<file path="src/rtl/rma_pkg.sv">
// Shared constants and types for the RV32I subset sequencer.
// Opcode/funct fields, ALU encodings and FSM state encoding.
package rma_pkg;

    localparam logic [6:0] OPC_OPIMM  = 7'b0010011;
    localparam logic [6:0] OPC_OP     = 7'b0110011;
    localparam logic [6:0] OPC_BRANCH = 7'b1100011;

    localparam logic [2:0] F3_ADD = 3'b000;
    localparam logic [2:0] F3_BEQ = 3'b000;
    localparam logic [2:0] F3_BNE = 3'b001;

    localparam logic [6:0] F7_ADD = 7'b0000000;

    localparam logic [2:0] ALU_ADD = 3'b000;
    localparam logic [2:0] ALU_SUB = 3'b001;

    typedef enum logic [1:0] {
        FETCH,
        DECODE,
        EXEC,
        HALT
    } seq_state_t;

    typedef enum logic [1:0] {
        OP_ADDI,
        OP_ADD,
        OP_BEQ,
        OP_BNE
    } op_t;

endpackage

</file>
<file path="src/rtl/rma_imm_gen.sv">
// Combinational immediate generator.
// Picks the I-type or B-type sign-extended immediate by opcode.
module rma_imm_gen
    import rma_pkg::*;
(
    input  logic [31:0] instr,
    output logic [31:0] imm
);

    logic [6:0] opc;

    assign opc = instr[6:0];

    always_comb begin
        imm = '0;
        unique case (1'b1)
            (opc == OPC_OPIMM): begin
                imm = {{20{instr[31]}}, instr[31:20]};
            end
            (opc == OPC_BRANCH): begin
                imm = {{19{instr[31]}}, instr[31], instr[7],
                       instr[30:25], instr[11:8], 1'b0};
            end
            default: imm = '0;
        endcase
    end

endmodule

</file>
<file path="src/rtl/rma_sequencer.sv">
// Multi-cycle fetch/decode/exec sequencer for ADDI, ADD, BEQ, BNE.
// Drives register-file/ALU controls and steers the PC on branches.
module rma_sequencer
    import rma_pkg::*;
#(
    parameter int ADDRESS_WIDTH = 5,
    parameter int DATA_WIDTH    = 32,
    parameter int PC_WIDTH      = 32,
    parameter logic [PC_WIDTH-1:0] RESET_PC = '0
) (
    input  logic                     clk,
    input  logic                     rst_n,
    output logic                     imem_req,
    output logic [PC_WIDTH-1:0]      imem_addr,
    input  logic                     imem_ack,
    input  logic [31:0]              imem_data,
    output logic [ADDRESS_WIDTH-1:0] rs1,
    output logic [ADDRESS_WIDTH-1:0] rs2,
    output logic [ADDRESS_WIDTH-1:0] rd,
    output logic                     RegWrite,
    output logic [DATA_WIDTH-1:0]    ImmOp,
    output logic                     ALUsrc,
    output logic [2:0]               ALUctrl,
    input  logic                     eq,
    output logic [PC_WIDTH-1:0]      pc,
    output logic                     halt
);

    seq_state_t state, state_nx;

    logic [31:0]         ir;
    logic [31:0]         imm32;
    logic [PC_WIDTH-1:0] pc_q;
    logic [PC_WIDTH-1:0] off_q;
    logic                req_q;
    logic                legal;
    logic                taken;
    op_t                 op_q;
    op_t                 op_dec;

    logic [6:0] opc;
    logic [2:0] f3;
    logic [6:0] f7;

    assign opc = ir[6:0];
    assign f3  = ir[14:12];
    assign f7  = ir[31:25];

    rma_imm_gen u_imm (
        .instr (ir),
        .imm   (imm32)
    );

    always_comb begin
        legal  = 1'b0;
        op_dec = OP_ADDI;
        unique case (1'b1)
            (opc == OPC_OPIMM && f3 == F3_ADD): begin
                legal  = 1'b1;
                op_dec = OP_ADDI;
            end
            (opc == OPC_OP && f3 == F3_ADD && f7 == F7_ADD): begin
                legal  = 1'b1;
                op_dec = OP_ADD;
            end
            (opc == OPC_BRANCH && f3 == F3_BEQ): begin
                legal  = 1'b1;
                op_dec = OP_BEQ;
            end
            (opc == OPC_BRANCH && f3 == F3_BNE): begin
                legal  = 1'b1;
                op_dec = OP_BNE;
            end
            default: ;
        endcase
    end

    assign taken = (op_q == OP_BEQ && eq) || (op_q == OP_BNE && !eq);

    always_ff @(posedge clk or negedge rst_n) begin
        if (!rst_n) state <= FETCH;
        else        state <= state_nx;
    end

    always_comb begin
        state_nx = state;
        case (state)
            FETCH:   if (req_q && imem_ack) state_nx = DECODE;
            DECODE:  state_nx = legal ? EXEC : HALT;
            EXEC:    state_nx = FETCH;
            HALT:    state_nx = HALT;
            default: state_nx = FETCH;
        endcase
    end

    // req is registered so it stays low while reset is held and
    // rises on the first edge after release
    always_ff @(posedge clk or negedge rst_n) begin
        if (!rst_n) begin
            ir      <= '0;
            req_q   <= 1'b0;
            pc_q    <= RESET_PC;
            off_q   <= '0;
            op_q    <= OP_ADDI;
            rs1     <= '0;
            rs2     <= '0;
            rd      <= '0;
            ImmOp   <= '0;
            ALUsrc  <= 1'b0;
            ALUctrl <= ALU_ADD;
        end else begin
            case (state)
                FETCH: begin
                    if (req_q && imem_ack) begin
                        ir    <= imem_data;
                        req_q <= 1'b0;
                    end else begin
                        req_q <= 1'b1;
                    end
                end
                DECODE: begin
                    if (legal) begin
                        op_q   <= op_dec;
                        rs1    <= ADDRESS_WIDTH'(ir[19:15]);
                        rs2    <= ADDRESS_WIDTH'(ir[24:20]);
                        rd     <= ADDRESS_WIDTH'(ir[11:7]);
                        off_q  <= PC_WIDTH'($signed(imm32));
                        ALUsrc <= (op_dec == OP_ADDI);
                        if (op_dec == OP_ADD) ImmOp <= '0;
                        else ImmOp <= DATA_WIDTH'($signed(imm32));
                        if (op_dec == OP_BEQ || op_dec == OP_BNE)
                            ALUctrl <= ALU_SUB;
                        else
                            ALUctrl <= ALU_ADD;
                    end
                end
                EXEC: begin
                    pc_q  <= taken ? pc_q + off_q : pc_q + PC_WIDTH'(4);
                    req_q <= 1'b1;
                end
                default: ;
            endcase
        end
    end

    assign RegWrite  = (state == EXEC) && (op_q == OP_ADDI || op_q == OP_ADD);
    assign halt      = (state == HALT);
    assign imem_req  = req_q;
    assign imem_addr = pc_q;
    assign pc        = pc_q;

endmodule
</file>
<file path="config.mk">
export PLATFORM = asap7
export DESIGN_NAME = rma_sequencer
export DESIGN_NICKNAME = d
export VERILOG_FILES = /design/src/rtl/rma_pkg.sv /design/src/rtl/rma_imm_gen.sv /design/src/rtl/rma_sequencer.sv
export SDC_FILE = /design/constraint.sdc
export NUM_CORES = 1
export LEC_CHECK = 0
export BUFFER_PORTS_ARGS = -buffer_cell BUFx2_ASAP7_75t_R
export CAP_MARGIN = 20
export CORE_UTILIZATION = 52
export CORNER = BC
export CTS_CLUSTER_SIZE = 40
export DETAILED_ROUTE_END_ITERATION = 16
export GPL_ROUTABILITY_DRIVEN = 0
export GPL_TIMING_DRIVEN = 0
export PLACE_DENSITY = 0.77
export SYNTH_ARGS = -nofsm -noshare
export SYNTH_HDL_FRONTEND = slang
export SYNTH_SLANG_ARGS = --single-unit
export TNS_END_PERCENT = 10
</file>
<file path="constraint.sdc">
# times in ps, capacitances in fF
create_clock -name clk -period 280 [get_ports clk]
set_input_delay 0 -clock clk [delete_from_list [all_inputs] [get_ports clk]]
set_output_delay 0 -clock clk [all_outputs]
set_load 2 [all_outputs]
</file>
==> results of run 1 <==
## cell usage in the layout (no fill, tap or decap), types with 17 or more instances in the layout
cell / count
AND2x2: 36
AND3x1: 20
AND4x1: 25
AO21x1: 58
BUFx2: 393
BUFx3: 17
DFFASRHQNx1: 98
INVx1: 73
NAND2x1: 47
NOR2x1: 52
OA211x2: 25
OA21x2: 37
OAI21x1: 22
OR2x2: 20
OR3x1: 26
TIEHIx1: 98
XNOR2x2: 44
XOR2x2: 17
## cell usage after synthesis
cell	instances
AOI21x1	15
BUFx6f	2
BUFx2	115
OA31x2	4
DFFASRHQNx1	98
AND3x1	21
OR2x2	20
AO31x2	2
FAx1	1
NOR3x1	6
TIELOx1	1
OR3x1	27
NOR2x1	52
OAI22x1	7
AO32x1	11
NAND2x1	47
AOI22x1	5
AO222x2	3
BUFx4f	1
TIEHIx1	1
OA22x2	7
BUFx3	2
AND5x1	5
OA211x2	25
MAJx2	2
XNOR2x1	2
OR5x1	15
OA21x2	37
NAND3x1	1
AOI211x1	4
AOI221x1	1
INVx1	74
XNOR2x2	44
OR4x1	10
OAI21x1	22
AND4x1	25
AO221x1	5
AO21x1	59
AO22x1	3
XOR2x2	17
AND2x2	36
## logic make-up after synthesis
logic type | Yosys count | share of synthesized area [%]
AND/OR/NAND/NOR | 265 | 22.75
AO/OA/AOI/OAI | 210 | 22.14
buffers and inverters | 194 | 11.20
flip-flops | 98 | 34.10
XOR/XNOR | 63 | 9.301
adder cells (fa/ha/maj) | 3 | 0.4283
other | 2 | 0.08030
## registers in the layout, summed over array words and instances (netlist names)
name       count
imem_addr     32
ir            32
off_q         10
rd             5
rs1            5
rs2            5
ImmOp          3
op_q           2
state          2
ALUsrc         1
imem_req       1
## power by group through the flow
stage          Sequential [W]  Combinational [W]  Clock, W
3_3_place_gp         0.000388          0.0000471         0
4_1_cts              0.000373          0.0000816  0.000338
5_1_grt              0.000373          0.0000889  0.000354
3_5_place_dp         0.000386          0.0000512         0
6_report             0.000373          0.0000850  0.000340
2_1_floorplan        0.000385          0.0000238         0
## critical path, stage by stage (launching register included)
cell         delay [ps]
DFFASRHQNx1          46
BUFx6f               17
OR5x1                40
OR5x1                41
OR5x1                32
BUFx3                19
OR5x1                33
AND2x2               18
NOR2x1                7
OA31x2               22
XNOR2x2              21
## layout make-up
class,instances,area (um2)
clock inverter,7,1.677
inverter,74,3.251
tie,100,4.374
fill,1054,64.59
buffer,119,9.113
clock buffer,9,0.9185
multi-input combinational,541,59.68
timing repair buffer,299,22.48
sequential,98,37.15
tap,106,3.091
## metal layers
layer / vias up / track usage (%) / routed length, um
M2: 5121 / 26.54 / 909
M4: 113 / 4.164 / 364
M1: 3518 / - / -
M6: 0 / 0 / 0
M3: 774 / 27.46 / 1478
M7: - / 0 / 0
M5: 0 / 2.899 / 90
## through the flow
stage	worst slack [ps]	cells
after floorplan	-27.14	933
after global placement	-46.22	1190
after detailed placement	-45.10	1192
after CTS	-33.77	1347
after global routing	-36.80	1353
final	-33.04	1353
## worst paths after layout
check	startpoint	endpoint	slack, ps	cells after the start
worst max-delay path	imem_addr[6]	imem_addr[30]	-33	10
worst min-delay path	imem_data[19]	ir[19]	5	6
worst max register to register	imem_addr[6]	imem_addr[30]	-33	10
worst min register to register	off_q[0]	off_q[0]	47	1
max in group asynchronous	rst_n	ir[20]	200	8
min in group asynchronous	rst_n	imem_addr[21]	11	6
## timing repair
action | in CTS | in global routing
hold endpoints to repair | 87 | 0
setup buffers | 6 | 7
hold buffers | 133 | 0
endpoints found under the setup margin | 25 | 20
pin swaps | 9 | 5
cloned | 0 | 0
gates resized for setup | 11 | 8
==> run summary, run 1 <==
The floorplan has 53 rows. Library cell with the largest summed area after synthesis: DFFASRHQNx1. The number of antenna-violating nets in the routed design was 0; the number of synthesized register bits was 98. The floorplan die area was 271.4 um2.

The proportion of power drawn by the clock network came out at 42.6%. The run finished, with violations left. For this design the static power due to leakage is 97.95 nW. At the worst endpoint, the required time is 318 ps. Of all nets on the critical path, the largest fanout is 7. Number of hold violations in the final report: 0. The worst path arrival time is 351 ps. At the pin with the least slew margin, the transition time is 73.68 ps.

In the routed layout, each cell is associated on average with a via count of 7.041. Clock tree synthesis found a total of 98 sinks. The final reports fail on negative setup slack.

The run gives 4340 um as the first-pass GRT wire length. The root buffer selected by CTS is BUFx4. By area the synthesized netlist is led by DFFASRHQNx1 34%, BUFx2 7.7%, XNOR2x2 6.5%. Setup violations remaining at the end of the flow were counted as 14.

For the final database, setup skew stands at 5.282 ps. The number of CTS-inserted buffers was 9. The critical path is of the register to register type. The number of buffers inserted by port buffering was 151; the switching power share of the total was 34.53%. The analysis attributes to net switching a power of 0.0002756 W. The tools report the sequential-to-total area share from yosys stat as 34.10%. The total inserted antenna cells came out at 0.

The remaining design rule violation count came out at 0. For this design the top-level I/O count stands at 154. The logs give 1 for the number of warnings reported in the yosys synthesis log and 68.69% for the core occupancy in the finished layout. The final route contains 9526 vias.

The clock reaches the later pin of the worst-skew pair after 52 ps. The logs give 0 for the number of slew-limit violations in the final report and 46.7% for the register share of total power. The starting utilization of the core area is 52.80%, and the final worst slack is -33.04 ps.

STA classifies the critical path endpoint as a register. The setup TNS was -232.9 ps; the height of the die was 16.47 um. The wire length per cell after detailed routing was 2.101 um.

The fraction of power consumed by combinational cells was 10.7%. The area growth from synthesis to final layout is 30.10%. Setup repair after global routing could not meet its margin everywhere.

The cell area after synthesis was 108.9 um2. The aggregate global-route resource usage is 12.58%. With fillers left out, the area of the finished cells amounts to 141.7 um2. The floorplan step defined a core boundary enclosing 206.3 um2.

The run gives 8582 as the via count of the first global-routing pass. Summing internal, switching and leakage power gives 0.0007981 W. The share of the cycle needed by the critical path after routing was 111.8%. The logs give 3 for the CTS H-tree depth and 0 for the total congestion overflow after global routing. The distinct cell type count after synthesis is 41, and the die boundary width is 16.47 um. The internal portion of the total power is 0.0005225 W. The min-delay analysis places its worst path in the category primary input to register.

Summed over all layers, the routed wires come to 2843 um. Across the run, the number of max-cap violations was 0. The tools report the element type at the critical path start as a register. The run gives 3194 MHz as the highest achievable clock rate. Once placement finished, the instance area stood at 128.0 um2.

The area fraction of the dominant cell type after synthesis works out to 34.10%. The run gives 4 as the count of TritonRoute iterations in the first routing pass. In the final layout, the share of cells above drive strength 1 is 51.08%. The maximum clock insertion buffer count was 2. Iteration-0 DRC count of the detailed router: 211. At the end of the flow, the number of nets in the layout was 1279.

Averaged over all synthesized cells, the footprint is 0.1305 um2. The clock period minus final worst setup slack came out at 313.0 ps. HPWL after detailed placement: 1949 um. The worst pin sits at a relative slew slack of 76.98%.

The maximum vdd drop was 2.988 mV. Hold timing on the final database bottoms out at a slack of 5.076 ps. Clock-pin slew was measured on the worst setup and hold paths at 27 ps. Entering global routing, the biggest net connects 45 pins. TritonCTS built the clock tree. For the post-synthesis instance total, the log shows 835.

The power per unit of standard cell area came out at 5631 nW/um2.
(Power assumes the default switching activity.)
==> inputs of run 2 (changes only) <==
- BUFFER_PORTS_ARGS: -buffer_cell BUFx2_ASAP7_75t_R -> unset
- CORE_UTILIZATION: 52 -> 58
- CTS_CLUSTER_SIZE: 40 -> unset
- DONT_BUFFER_PORTS: unset -> 1
==> run summary, run 2 (synthesis gave the netlist of run 1 again) <==
The filler cells instantiated in the layout total 947. The wire length per cell after detailed routing is 2.355 um. The repair_antennas step left the layout with diodes totalling 0. The flow ran to the end, but the final reports show violations. For this design the static power due to leakage is 89.87 nW. The setup TNS is -117.1 ps. Number of cell rows: 50. The power per unit of standard cell area was 5813 nW/um2; the switching power share of the total was 34.13%. The routed layout has 9217 vias. Of the cells placed in the final design, the portion with a size suffix greater than 1 is 45.78%.

Relative to the synthesized area, the layout overhead comes to 21.52%. The clock period minus final worst setup slack is 299.9 ps, and the placed cell count is 1033. Along the worst path, the maximum fanout reaches 5. After clock tree synthesis, the clock-pin slew on the worst setup and hold paths is 28 ps.

The worst pin sits at a relative slew slack of 62.12%. The number of hold violations in the final report is 2, and the worst slack on hold paths is -1.627 ps. The number of CTS-inserted buffers is 9, and the M2 wire length is 889 um. The tools report the final worst slack as -19.95 ps. The number of buffers inserted by port buffering came out at 0. The tools report the root buffer selected by CTS as BUFx4. The completed layout was analyzed and its total power is 0.0007695 W. The run gives 1861 um as the HPWL after detailed placement.

The logs give 99 for the largest net degree at the start of global routing and 42.5% for the proportion of power drawn by the clock network. The via count of the first global-routing pass is 8345. In the detailed route, the total length drawn on M3 is 1477 um. Across the run, the number of max-cap violations was 0. The final cell count without fillers is 1225, and the height of the die is 15.71 um. Setup repair after global routing could not meet its margin everywhere.

The top cell types in the final layout, fill and taps aside, are 270 x BUFx2, 98 x DFFASRHQNx1, 98 x TIEHIx1. The highest achievable clock rate came out at 3334 MHz. The library cell used most frequently in the layout, excluding fill and tap cells, is BUFx2. Counting along the longest clock path gives a buffer depth of 2.

STA classifies the critical path startpoint as a register. The number of sinks on the clock net was 98; the area inside the core boundary was 184.4 um2. TritonCTS built the clock tree. Transition at the pin with the smallest max-transition slack: 121.2 ps. Setup violations remaining at the end of the flow were counted as 10. For the number of slew-limit violations in the final report, the log shows 0. The first detailed-routing pass took 4 iterations. Class of the most critical setup path: register to register. The min-delay analysis places its worst path in the category primary input to async pin. Per report_power, the combinational group accounts for 9.0% of the total. Detailed routing placed a total of 403 um of wire on M4. The final reports fail on negative hold slack, negative setup slack.

Of the available clock period, the critical path in the final layout requires 107.1%. The logs give 0 for the total congestion overflow after global routing and 53 ps for the clock latency reported for the late side of the worst-skew pair. The worst-case IR drop observed on VDD is 2.842 mV. The register share of total power is 48.5%, and the number of I/O pins is 154.

In this run, the number of DRC markers left after iteration 0 of detailed routing was 229. In the final design database the tool counted 1157 nets. In the routed design, unresolved DRC markers number 0. In the routed layout, each cell is associated on average with a via count of 7.524. For the worst setup path, the data required time is 319 ps. For the final database, setup skew stands at 4.828 ps. The run gives -45.02 ps as the worst slack at placement. The CTS H-tree depth is 3.

The logs give 59.07% for the starting utilization of the core area and 339 ps for the worst path arrival time. The number of antenna-violating nets in the routed design came out at 0. Die boundary width: 15.71 um. The type of element capturing the critical path is a register. The total internal power was 0.0005068 W; the first-pass GRT wire length was 4400 um.

Switching power: 0.0002627 W. The floorplan die area was 246.6 um2. For this block, the routed nets add up to 2885 um of wire.

Global routing consumed, over all layers together, 13.97% of the routing resources.
[run 2: changes by cell type in the layout (fill, tap and decap cells not counted), sizes merged]
cell  delta
BUF    -122
[run 2: routing by layer]
metal	track usage (%)	vias to the layer above	part of all wire, %
M5	3.767	0	4.0
M2	29.72	4910	31
M4	4.137	131	14
M1	-	3274	-
M3	30.13	902	51
M7	0	-	0
M6	0	0	0
[run 2: per-stage QoR]
step	area, um2	hold WS, ps	util [%]
final	132.4	-1.627	71.78
after global routing	132.4	4.367	71.78
after CTS	131.7	4.297	71.43
after detailed placement	116.1	-13.95	62.97
after global placement	116.1	-12.74	62.97
after floorplan	113.2	-16.90	-
[run 2: timing repair]
action	CTS	global route
hold buffers	164	0
endpoints found under the hold margin	131	0
pin swaps	4	7
setup buffers	8	4
gates cloned	0	0
endpoints found under the setup margin	24	19
[run 2: path summary, 6_finish.rpt]
| check | start | to | slack, ps | depth (start not counted) |
|---|---|---|---|---|
| setup / recovery | imem_addr[4] | imem_addr[30] | -20 | 10 |
| hold / removal | rst_n | rs1[0] | -2 | 5 |
| setup reg to reg | imem_addr[4] | imem_addr[30] | -20 | 10 |
| hold reg to reg | ALUsrc | ALUsrc | 47 | 2 |
| max in group asynchronous | rst_n | imem_addr[27] | 237 | 5 |
| min in group clk | imem_data[23] | ir[23] | 4 | 6 |
[run 2: area by class of cell]
type                            instances  area [um2]  area share (%)
Buffer                                120       9.244           6.982
Timing Repair Buffer                  176       13.27           10.02
Inverter                               74       3.266           2.467
Sequential cell                        98       37.15           28.06
Clock inverter                          7       1.589           1.200
Clock buffer                            9      0.9185          0.6938
Tap cell                              100       2.916           2.203
Tie cell                              100       4.374           3.304
Multi-Input combinational cell        541       59.66           45.07
[run 2: worst max-delay path: stages, from the launching register on]
cell and delay (ps):
DFFASRHQNx1 46, BUFx6f 15, OR5x1 35, OR5x1 38, OR5x1 30, BUFx3 17, OR5x1 33, AND2x2 19
NOR2x1 7, OA31x2 22, XNOR2x2 20
[run 2: power by group through the flow]
stage	Combinational, W	Clock (W)	Sequential, W
2_1_floorplan	0.0000238	0	0.000385
3_3_place_gp	0.0000245	0	0.000385
3_5_place_dp	0.0000246	0	0.000385
4_1_cts	0.0000663	0.000324	0.000373
5_1_grt	0.0000729	0.000341	0.000373
6_report	0.0000693	0.000327	0.000373
==> inputs of run 3 (changes only) <==
- TNS_END_PERCENT: 10 -> unset
==> run summary, run 3 (synthesis gave the netlist of run 1 again) <==
The run finished, with violations left. The checks that failed: negative setup slack. For the total congestion overflow after global routing, the log shows 0. Per report_power, the sequential group accounts for 48.6% of the total.

The cell area after layout was 134.4 um2. The run gives 42.3% as the proportion of power drawn by the clock network. The run gives 4 as the count of TritonRoute iterations in the first routing pass. The net count of the finished layout is 1180. In this design, the stage delay of the slowest critical-path cell is 46 ps. The die covers 246.6 um2.

Of the available clock period, the critical path in the final layout requires 111.2%. Leaving out fill and tap cells, the most frequent cell in the layout is BUFx2. Data on the critical path arrives at its endpoint at 352 ps. In this run the worst path has a maximum fanout of 6. The routed layout has 9324 vias. After detailed routing, the M3 layer carries 1509 um of wire.

The floorplan has 50 rows. The logs give 5.274 ps for the final setup skew and 2866 um for the overall routed net length. The worst hold path begins at imem_data[23].

Highest achievable clock rate: 3212 MHz. STA classifies the critical path startpoint as a register. The power per unit of standard cell area is 5722 nW/um2. The tools report the M2 wire length as 908 um.

CTS saw 98 sinks. Leaving out fill and tap cells, the most frequent cells in the layout are 272 x BUFx2, 98 x DFFASRHQNx1, 98 x TIEHIx1. The total M4 wirelength after detailed routing was 339 um. Entering global routing, the biggest net connects 99 pins. The worst register-to-register path begins at imem_addr[6]. In this run the number of H-tree levels came out at 3. The core region is 184.4 um2.

Hold is met by 5.562 ps. Combinational logic is responsible for 9.1% of the overall power. The number of antenna-violating nets in the routed design was 0.

Setup repair after global routing could not meet its margin everywhere. The area growth from synthesis to layout is 23.37%. The number of slew-limit violations in the final report is 0.

Remaining design rule violation count: 0. Type of element capturing the critical path: a register. Total internal power: 0.0005062 W. The wire length per cell after detailed routing was 2.296 um; the relative slew slack was 47.46%.

TritonCTS built the clock tree. The placed instances occupy a cell area of 116.1 um2. The detailed router finished its first iteration with 196 violations. The highest signal layer in the routed design was M5. In this run the count of I/O pins placed on the die edge is 154. The die is 15.71 um tall. The clock passes through at most 2 buffers.

The switching power share of the total came out at 34.17%. The tree is rooted in a BUFx4. Measured along the x axis, the die boundary spans 15.71 um. The transition at the pin with the smallest max-transition slack is 168.1 ps, and the via count of the first global-routing pass is 8238.

Among the stages of the critical path, the cell type that occurs most often is OR5x1. In the global route stage, overall resource usage came out at 13.80%. The HPWL after detailed placement came out at 1849 um. VDD sags by at most 2.857 mV.

The first-pass GRT wire length was 4318 um. In this run the tool buffered the top-level ports with 0 buffer cells. Clock latency on the worst-skew pair, taken at its later pin, is 53 ps. For this configuration, the core starts out at a cell density of 59.07%. The tools report the required time at the worst-slack endpoint as 321 ps.

The critical path goes through BUFx6f -> OR5x1 -> OR5x1 -> OR5x1 -> BUFx3 -> OR5x1 -> AND2x2 -> NOR2x1 -> OA31x2 -> XNOR2x2. The number of hold violations in the final report came out at 0. Summed over all cells, the static leakage comes to 92.97 nW. The critical path's slowest cell is DFFASRHQNx1. The path type of the worst min-delay path was primary input to register.

The clock period minus final worst setup slack is 311.3 ps, and the share of post-route cells with drive strength above 1 is 47.13%. After clock tree synthesis, the clock-pin slew on the worst setup and hold paths is 26 ps. At the end of the flow the core is filled with cells to 72.87%. The logs give 0 for the number of max-cap violations and -31.29 ps for the final worst slack. TritonCTS created 9 clock buffers.

Summed over all nets, the switching power comes to 0.0002627 W. Critical path launch point: imem_addr[6]. The average vias per placed instance came out at 7.471. The number of setup violations in the final report was 13. The critical path is of the register to register type. 0 antenna diodes ended up in the layout.
[run 3: cell count changes in the layout (fill, tap and decap cells not counted), moves of 2 or more]
cell,delta
BUFx3,+21
BUFx2,+2
CKINVDCx5p33,+2
NOR2x1,-2
NOR2x2,+2
[run 3: path summary, 6_finish.rpt]
check / to / slack, ps / cells after the start
setup / recovery: imem_addr[30] / -31 / 10
hold / removal: ir[23] / 6 / 6
setup reg to reg: imem_addr[30] / -31 / 10
hold reg to reg: ALUsrc / 48 / 2
max in group asynchronous: imem_addr[19] / 212 / 6
min in group asynchronous: ir[16] / 7 / 6
[run 3: critical path: cells and delay by family, from the launching register on]
family / cells / cell delay [ps]
AO/OA/AOI/OAI: 1 / 22
buffers and inverters: 2 / 34
flip-flops: 1 / 46
AND/OR/NAND/NOR: 6 / 172
XOR/XNOR: 1 / 20
[run 3: timing repair]
action / in CTS / in global routing
hold buffers: 164 / 1
pin swaps: 5 / 15
hold endpoints to repair: 131 / 2
endpoints found under the setup margin: 25 / 21
setup buffers: 13 / 23
[run 3: layout make-up]
class                           instances  area, um2
Multi-Input combinational cell        541      59.68
Fill cell                             873      50.04
Sequential cell                        98      37.15
Timing Repair Buffer                  200      15.47
Buffer                                119      8.996
Tie cell                              100      4.374
Inverter                               74      3.310
Tap cell                              100      2.916
Clock inverter                          7      1.589
Clock buffer                            9     0.9185
[run 3: power groups by stage]
stage               sequential (W)  combinational, W  clock (W)
finish                    0.000374         0.0000699   0.000325
global route              0.000374         0.0000734   0.000338
CTS                       0.000373         0.0000660   0.000323
detailed placement        0.000385         0.0000246          0
global placement          0.000385         0.0000245          0
floorplan                 0.000385         0.0000238          0
[run 3: metal layers]
layer / track usage, % / vias to the layer above
M7: 0 / -
M6: 0 / 0
M5: 3.600 / 0
M4: 3.191 / 131
M3: 30.62 / 838
M2: 29.25 / 5035
M1: - / 3320
[run 3: through the flow]
step	setup WS (ps)	power (W)	instances	setup TNS, ps
after detailed placement	-45.41	0.0004101	1033	-374.9
after global routing	-36.90	0.0007852	1248	-305.4
after CTS	-41.60	0.0007622	1226	-319.7
final	-31.29	0.0007690	1248	-240.5
after global placement	-45.53	0.0004100	1033	-369.3
after floorplan	-27.13	0.0004092	933	-136.6
